==> config.mk <==
export PLATFORM = ihp-sg13g2
export DESIGN_NAME = commit_trace_serializer
export DESIGN_NICKNAME = d
export VERILOG_FILES = /design/src/rtl/commit_trace_serializer.sv
export SDC_FILE = /design/constraint.sdc
export NUM_CORES = 2
export LEC_CHECK = 0
export BUFFER_PORTS_ARGS = -buffer_cell sg13g2_buf_2
export CAP_MARGIN = 10
export CORE_ASPECT_RATIO = 1.1
export CORE_MARGIN = 20
export CORE_UTILIZATION = 40
export DETAILED_ROUTE_END_ITERATION = 6
export GPL_ROUTABILITY_DRIVEN = 0
export PLACE_DENSITY = 0.69
export SKIP_LAST_GASP = 1
export SLEW_MARGIN = 25
export SYNTH_ARGS = -nofsm -noshare
export SYNTH_HDL_FRONTEND = slang
export SYNTH_SLANG_ARGS = --single-unit
==> constraint.sdc <==
create_clock -name clock -period 1.9 [get_ports clock]
set_clock_uncertainty 0.15 [all_clocks]
set_input_delay 0.095 -clock clock [delete_from_list [all_inputs] [get_ports clock]]
set_output_delay 0.095 -clock clock [all_outputs]
set_load 0.1 [all_outputs]
==> src/rtl/commit_trace_serializer.sv <==
// commit_trace_serializer
//   Collects up to COMMITS retirements per cycle from the core and replays
//   them one at a time, in program order, to the co-simulation commit
//   checker. Lane 0 is the oldest retirement within a cycle.
//
// Ports
//   clock      : sole clock, rising edge
//   reset      : asynchronous active-low reset
//   in_valid   : per-lane retirement valid
//   in_pc      : per-lane PC, lane i at [i*XLEN +: XLEN]
//   in_insn    : per-lane raw instruction, lane i at [i*32 +: 32]
//   in_wen     : per-lane integer write-back enable
//   in_waddr   : per-lane destination register, lane i at [i*5 +: 5]
//   in_wdata   : per-lane write-back data, lane i at [i*XLEN +: XLEN]
//   in_ready   : a full COMMITS-wide group fits this cycle
//   out_valid  : head entry available
//   out_ready  : checker consumes the head entry
//   out_pc/out_insn/out_wen/out_waddr/out_wdata : head entry payload
//   occupancy  : current number of queued entries
//   overflow   : sticky, set when a retirement group was dropped
module commit_trace_serializer #(
    parameter int COMMITS = 2,
    parameter int DEPTH   = 8,
    parameter int XLEN    = 64
) (
    input  logic                      clock,
    input  logic                      reset,
    input  logic [COMMITS-1:0]        in_valid,
    input  logic [COMMITS*XLEN-1:0]   in_pc,
    input  logic [COMMITS*32-1:0]     in_insn,
    input  logic [COMMITS-1:0]        in_wen,
    input  logic [COMMITS*5-1:0]      in_waddr,
    input  logic [COMMITS*XLEN-1:0]   in_wdata,
    output logic                      in_ready,
    output logic                      out_valid,
    input  logic                      out_ready,
    output logic [XLEN-1:0]           out_pc,
    output logic [31:0]               out_insn,
    output logic                      out_wen,
    output logic [4:0]                out_waddr,
    output logic [XLEN-1:0]           out_wdata,
    output logic [$clog2(DEPTH):0]    occupancy,
    output logic                      overflow
);

    localparam int PTR_W = $clog2(DEPTH);
    localparam int OCC_W = PTR_W + 1;
    localparam int CNT_W = $clog2(COMMITS + 1);

    logic [XLEN-1:0]  r_mem_pc    [DEPTH];
    logic [31:0]      r_mem_insn  [DEPTH];
    logic             r_mem_wen   [DEPTH];
    logic [4:0]       r_mem_waddr [DEPTH];
    logic [XLEN-1:0]  r_mem_wdata [DEPTH];

    logic [PTR_W-1:0] r_head;
    logic [PTR_W-1:0] r_tail;
    logic [OCC_W-1:0] r_occ;
    logic             r_overflow;

    logic [PTR_W-1:0] w_slot [COMMITS];
    logic [CNT_W-1:0] w_cnt;
    logic [OCC_W-1:0] w_free;
    logic             w_in_ready;
    logic             w_out_valid;
    logic             w_enq;
    logic             w_deq;
    logic             w_drop;
    logic [OCC_W-1:0] w_occ_add;
    logic [OCC_W-1:0] w_occ_sub;

    // Compaction: each valid lane lands at tail + (number of valid older lanes),
    // so gaps in in_valid consume no slot. Pointer arithmetic wraps naturally.
    always_comb begin
        w_cnt = '0;
        for (int i = 0; i < COMMITS; i++) begin
            w_slot[i] = r_tail + PTR_W'(w_cnt);
            if (in_valid[i]) begin
                w_cnt = w_cnt + CNT_W'(1);
            end
        end
    end

    // Capacity is judged from registered occupancy only, so a dequeue in the
    // same cycle never opens room for an incoming group.
    assign w_free      = OCC_W'(DEPTH) - r_occ;
    assign w_in_ready  = (w_free >= OCC_W'(COMMITS));
    assign w_out_valid = (r_occ != '0);
    assign w_enq       = (|in_valid) && w_in_ready;
    assign w_drop      = (|in_valid) && !w_in_ready;
    assign w_deq       = w_out_valid && out_ready;
    assign w_occ_add   = w_enq ? OCC_W'(w_cnt) : '0;
    assign w_occ_sub   = {{(OCC_W-1){1'b0}}, w_deq};

    always_ff @(posedge clock or negedge reset) begin
        if (!reset) begin
            r_head     <= '0;
            r_tail     <= '0;
            r_occ      <= '0;
            r_overflow <= 1'b0;
        end else begin
            if (w_enq) begin
                r_tail <= r_tail + PTR_W'(w_cnt);
            end
            if (w_deq) begin
                r_head <= r_head + PTR_W'(1);
            end
            r_occ <= r_occ + w_occ_add - w_occ_sub;
            if (w_drop) begin
                r_overflow <= 1'b1;
            end
        end
    end

    // Payload storage needs no reset; an empty queue masks it at the outputs.
    always_ff @(posedge clock) begin
        if (w_enq) begin
            for (int i = 0; i < COMMITS; i++) begin
                if (in_valid[i]) begin
                    r_mem_pc[w_slot[i]]    <= in_pc[i*XLEN +: XLEN];
                    r_mem_insn[w_slot[i]]  <= in_insn[i*32 +: 32];
                    r_mem_wen[w_slot[i]]   <= in_wen[i];
                    r_mem_waddr[w_slot[i]] <= in_wen[i] ? in_waddr[i*5 +: 5] : 5'd0;
                    r_mem_wdata[w_slot[i]] <= in_wen[i] ? in_wdata[i*XLEN +: XLEN] : '0;
                end
            end
        end
    end

    // Head payload comes straight from storage; gating with out_valid makes
    // the outputs read zero while empty, including immediately on reset.
    assign out_pc    = w_out_valid ? r_mem_pc[r_head]    : '0;
    assign out_insn  = w_out_valid ? r_mem_insn[r_head]  : 32'd0;
    assign out_wen   = w_out_valid ? r_mem_wen[r_head]   : 1'b0;
    assign out_waddr = w_out_valid ? r_mem_waddr[r_head] : 5'd0;
    assign out_wdata = w_out_valid ? r_mem_wdata[r_head] : '0;

    assign in_ready  = w_in_ready;
    assign out_valid = w_out_valid;
    assign occupancy = r_occ;
    assign overflow  = r_overflow;

endmodule
# Yosys cells after proc, flatten, opt, wreduce, memory -nomap -nowiden
# Memories as Yosys holds them, arrays and structs flattened.
# Cells that the tools add are included.
# totals
ramBits	1328
memories	5
elab_cells	41
register_bits	11
# op_classes
n_mux	18
magnitude_cmp	1
n_addsub	7
reduce_logical	6
# memory_table
name	words	width	rd	rd_clocked_by_memory_dff	write_ports	line	rtl
r_mem_pc	8	64	1	0	2	50	logic [XLEN-1:0] r_mem_pc [DEPTH];
r_mem_wdata	8	64	1	0	2	54	logic [XLEN-1:0] r_mem_wdata [DEPTH];
r_mem_insn	8	32	1	0	2	51	logic [31:0] r_mem_insn [DEPTH];
r_mem_waddr	8	5	1	0	2	53	logic [4:0] r_mem_waddr [DEPTH];
r_mem_wen	8	1	1	0	2	52	logic r_mem_wen [DEPTH];
# op_table
operator	n
$mux 64	4
$mux 32	1
$mux 5	3
$mux 1	8
$add 3x2->3	2
$add 4x2->4	1
$ge 4x2->1 const B	1
$mux 2	2
$reduce_bool 4->1	1
$sub 4x1->4	1
$sub 4x4->4 const A	1
$add 3x1->3 const B	1
$logic_and 1x1->1	3
$add 2x1->2 const B	1
$reduce_or 2->1	1
$logic_not 1->1	1

# Logic depth before layout (Yosys ltp)
# depth
ltp_word	6
mapped_depth	14

# Least setup slack after synthesis
# Ideal clock, no wire load.
# synth_path
kind	reg2reg
from	reg r_occ[2] (netlist: occupancy[2])
to	mem r_mem_pc[1][23]
setup_time_ns	0.122
setup_slack_ns	-0.140
path_buffers	7
required_ns	1.628
arrival_time_ns	1.769
path_stages_with_launch	13
cell_sequence	dfrbpq_1 buf_4 and2_1 buf_4 a22oi_1 buf_4 nor2b_1 buf_2 nand2_1 buf_4 buf_4 buf_4 mux2_1
# synth_lines
item	line	rtl
from (decl)	58	logic [OCC_W-1:0] r_occ;
from (signal assigned)	108	r_occ <= r_occ + w_occ_add - w_occ_sub;
to (decl)	50	

# Final worst setup path
# layout_path
from	reg r_head[0]
to	out out_wdata[7]
# layout_between
elab_chain_len	2
# layout_rtl
item	line	rtl
from (decl)	56	logic [PTR_W-1:0] r_head;
from (signal assigned)	106	r_head <= r_head + PTR_W'(1);
$mem_v2 8x64	n/a	
$mux 64	136	assign out_wdata = w_out_valid ? r_mem_wdata[r_head] : '0;
to (decl)	41	output logic [XLEN-1:0] out_wdata,
# Every way passes these cells.

==> impl_metrics.json <==
{
  "ys_ff_latch": 1339,
  "fill_cells": 15700,
  "route.detailed.drc": 0,
  "ys_seq_area_share_pct": 49.1,
  "cts_root_buf": "buf_16",
  "synth_ff_type": "dfrbpq_1",
  "fin_util_pct": 57.5,
  "fmax_mhz": 469,
  "nWellTaps": 0,
  "p_leak_nw": 10900,
  "grt_max_degree": 17,
  "tritoncts": "built",
  "netlist_instances": 7309,
  "setup_ws_ps": -230,
  "synth-xor-area-share_pct": 0.119,
  "die_h_um": 646,
  "pwr_density_cell_nw_per_um2": 864,
  "ioPinCount": 510,
  "tns_ps": -12520,
  "dp_hpwl_um": 270000,
  "die-area_um2": 382000,
  "antenna_found_initial": 8,
  "synth_area_leader_cell": "dfrbpq_1",
  "cts.sinks": 1339,
  "synth_area_leaders": "dfrbpq_1 (49%), mux4_1 (9.5%), nand2_1 (9.4%)",
  "dp_slack_ps": -24.7,
  "synth_top_area_share_pct": 49.1,
  "start_kind": "flip-flop",
  "whs_ps": 129,
  "outcome": "finished, violations left",
  "worst_hold_path_type": "flip-flop to flip-flop",
  "cp.required_ps": 1650,
  "clock_path_buffers": 4,
  "die_w_um": 591,
  "portBuffers": 509,
  "synth_area_um2": 134000,
  "viasPerCell": 6.58,
  "initial_core_util_pct": 40.4,
  "design_area_um2": 190000,
  "std_cell_rows": 159,
  "rsz0062_at_grt": "true",
  "synth.area.mux_share_pct": 17.3,
  "fanout_violations": 1,
  "endpoint_kind": "primary output",
  "max-vdd-ir-drop_uv": 26300,
  "wl_per_cell_um": 38.5,
  "period_needed_ps": 2130,
  "setup_violations": 236,
  "overflow": 0,
  "timing.max_cap.violations": 0,
  "insertion_delay_ps": 530,
  "synth_common_cells": "nand2_1 (1728), dfrbpq_1 (1339), a22oi_1 (632), mux2_1 (577), a21oi_1 (561)",
  "grt_pass1_vias": 66100,
  "vias": 69700,
  "synth_comb_area_leader": "multiplexers",
  "placed_area_um2": 158000,
  "clk_pin_slew_ps": 20,
  "avgSynthCellArea_um2": 18.3,
  "crit_fanout": 8,
  "track_usage_pct": 12.5,
  "drv_slew": 0,
  "synth_compound_area_share_pct": 12.2,
  "h-tree-depth": 5,
  "worst_pin_slew_ps": 450,
  "area_delta_synth_final_pct": 42.3,
  "min_period_over_period_pct": 112,
  "drt_iter0_markers": 5753,
  "synth_simple_gate_area_share_pct": 13.8,
  "drt-pass1-iter-count": 5,
  "critPathKind": "flip-flop to primary output",
  "violations": "max-fanout violations, negative setup slack",
  "slew_headroom_pct": 82.1,
  "dp_cells": 9333,
  "synth_most_common_cell": "nand2_1",
  "drive_above_1_share_pct": 16.7,
  "cts_buffers": 217,
  "yosys_warnings": 1,
  "synth.distinct_cells": 33,
  "hold_violations": 0,
  "coreArea_um2": 331000,
  "ant_nets": 0,
  "final_nets": 10900,
  "total_power_mw": 164,
  "final_cells": 10600,
  "arrival_ps": 1890,
  "drt_wl_total_um": 408000,
  "grt_pass1_wl_um": 555000
}
[cells by family (layout without fill, tap and decap cells)]
logic type	count (synthesis)	count (layout)
compound gates	1662	1662
xor+xnor	11	11
buf+inv	999	2951
flops	1339	1339
mux	909	909
other cells	1	1330
simple gates	2388	2388
[power breakdown]
part | switching [mW] | internal, mW | total (mW)
clock network | 9.29 | 17.3 | 26.6
registers | 5.09 | 55.5 | 60.5
logic | 37.9 | 39.4 | 77.3
[layer usage]
| layer | track usage [%] | share of wire [%] | wire length (um) |
|---|---|---|---|
| Metal3 | 19.9 | 42 | 172000 |
| Metal5 | 0.0140 | 0.11 | 444 |
| Metal4 | 0.552 | 7.8 | 31700 |
| Metal2 | 30.8 | 50 | 204000 |
[cell usage in the layout, fill, tap and decap left out, types with 7 or more instances in the layout]
master and n:
a21oi_2 163, buf_16 508, nand2b_1 178, dfrbpq_2 7, and2_1 388, dlygate4sd3_1 941, o21ai_1 444, a22oi_1 632
a21oi_1 398, buf_1 466, xnor2_1 8, tiehi 1328, inv_1 31, nand2_1 1665, buf_2 577, buf_4 165
mux2_1 577, buf_8 261, nand3_1 17, nor2_1 40, dfrbpq_1 1332, mux4_1 332, nand2_2 63, a221oi_1 22
[registers in the layout, summed over array words and instances (netlist names)]
name and cells:
occupancy 4, r_head 3, overflow 1, r_mem_pc 512, r_tail 3, r_mem_waddr 40, r_mem_insn 256, r_mem_wen 8
r_mem_wdata 512
[critical path, stage by stage, from the launching register on]
cell and delay [ps]:
dfrbpq_2 200, buf_8 120, buf_16 100, buf_8 80, buf_8 90, mux4_1 260, nand2b_1 110, a21oi_2 210
buf_16 150
[layout make-up]
cell class                      count  area [um2]  area share, %
Clock buffer                      225       10200           5.36
Timing Repair Buffer             2693       45400           23.8
Multi-Input combinational cell   4970       59300           31.2
Tie cell                         1328        9640           5.06
Clock inverter                      2        16.3        0.00858
Inverter                           31         171         0.0896
Sequential cell                  1339       65600           34.5
Antenna cell                        2        10.9        0.00572
[final timing paths]
kind                                       start                     endpoint  depth (start not counted)  slack [ps]
min                         overflow$_DFFE_PN0P_         overflow$_DFFE_PN0P_                          2         130
min reg2reg                 overflow$_DFFE_PN0P_         overflow$_DFFE_PN0P_                          2         130
max reg2reg                r_tail[1]$_DFFE_PN0P_  r_mem_insn[4][19]$_DFFE_PP_                          9        -120
max in group asynchronous                  reset        r_head[2]$_DFFE_PN0P_                          5         380
min in group asynchronous                  reset        r_head[0]$_DFFE_PN0P_                          4         720
max                        r_head[0]$_DFFE_PN0P_                 out_wdata[7]                          8        -230
[timing repair]
action / 4_1_cts / 5_1_grt
resized for setup: 629 / 84
endpoints found under the hold margin: 1340 / 673
pin swaps: 156 / 49
gates cloned: 0 / 0
endpoints found under the setup margin: 777 / 1091
hold buffers: 679 / 262
setup buffers: 69 / 22
Power figures use the tool's default switching activity.
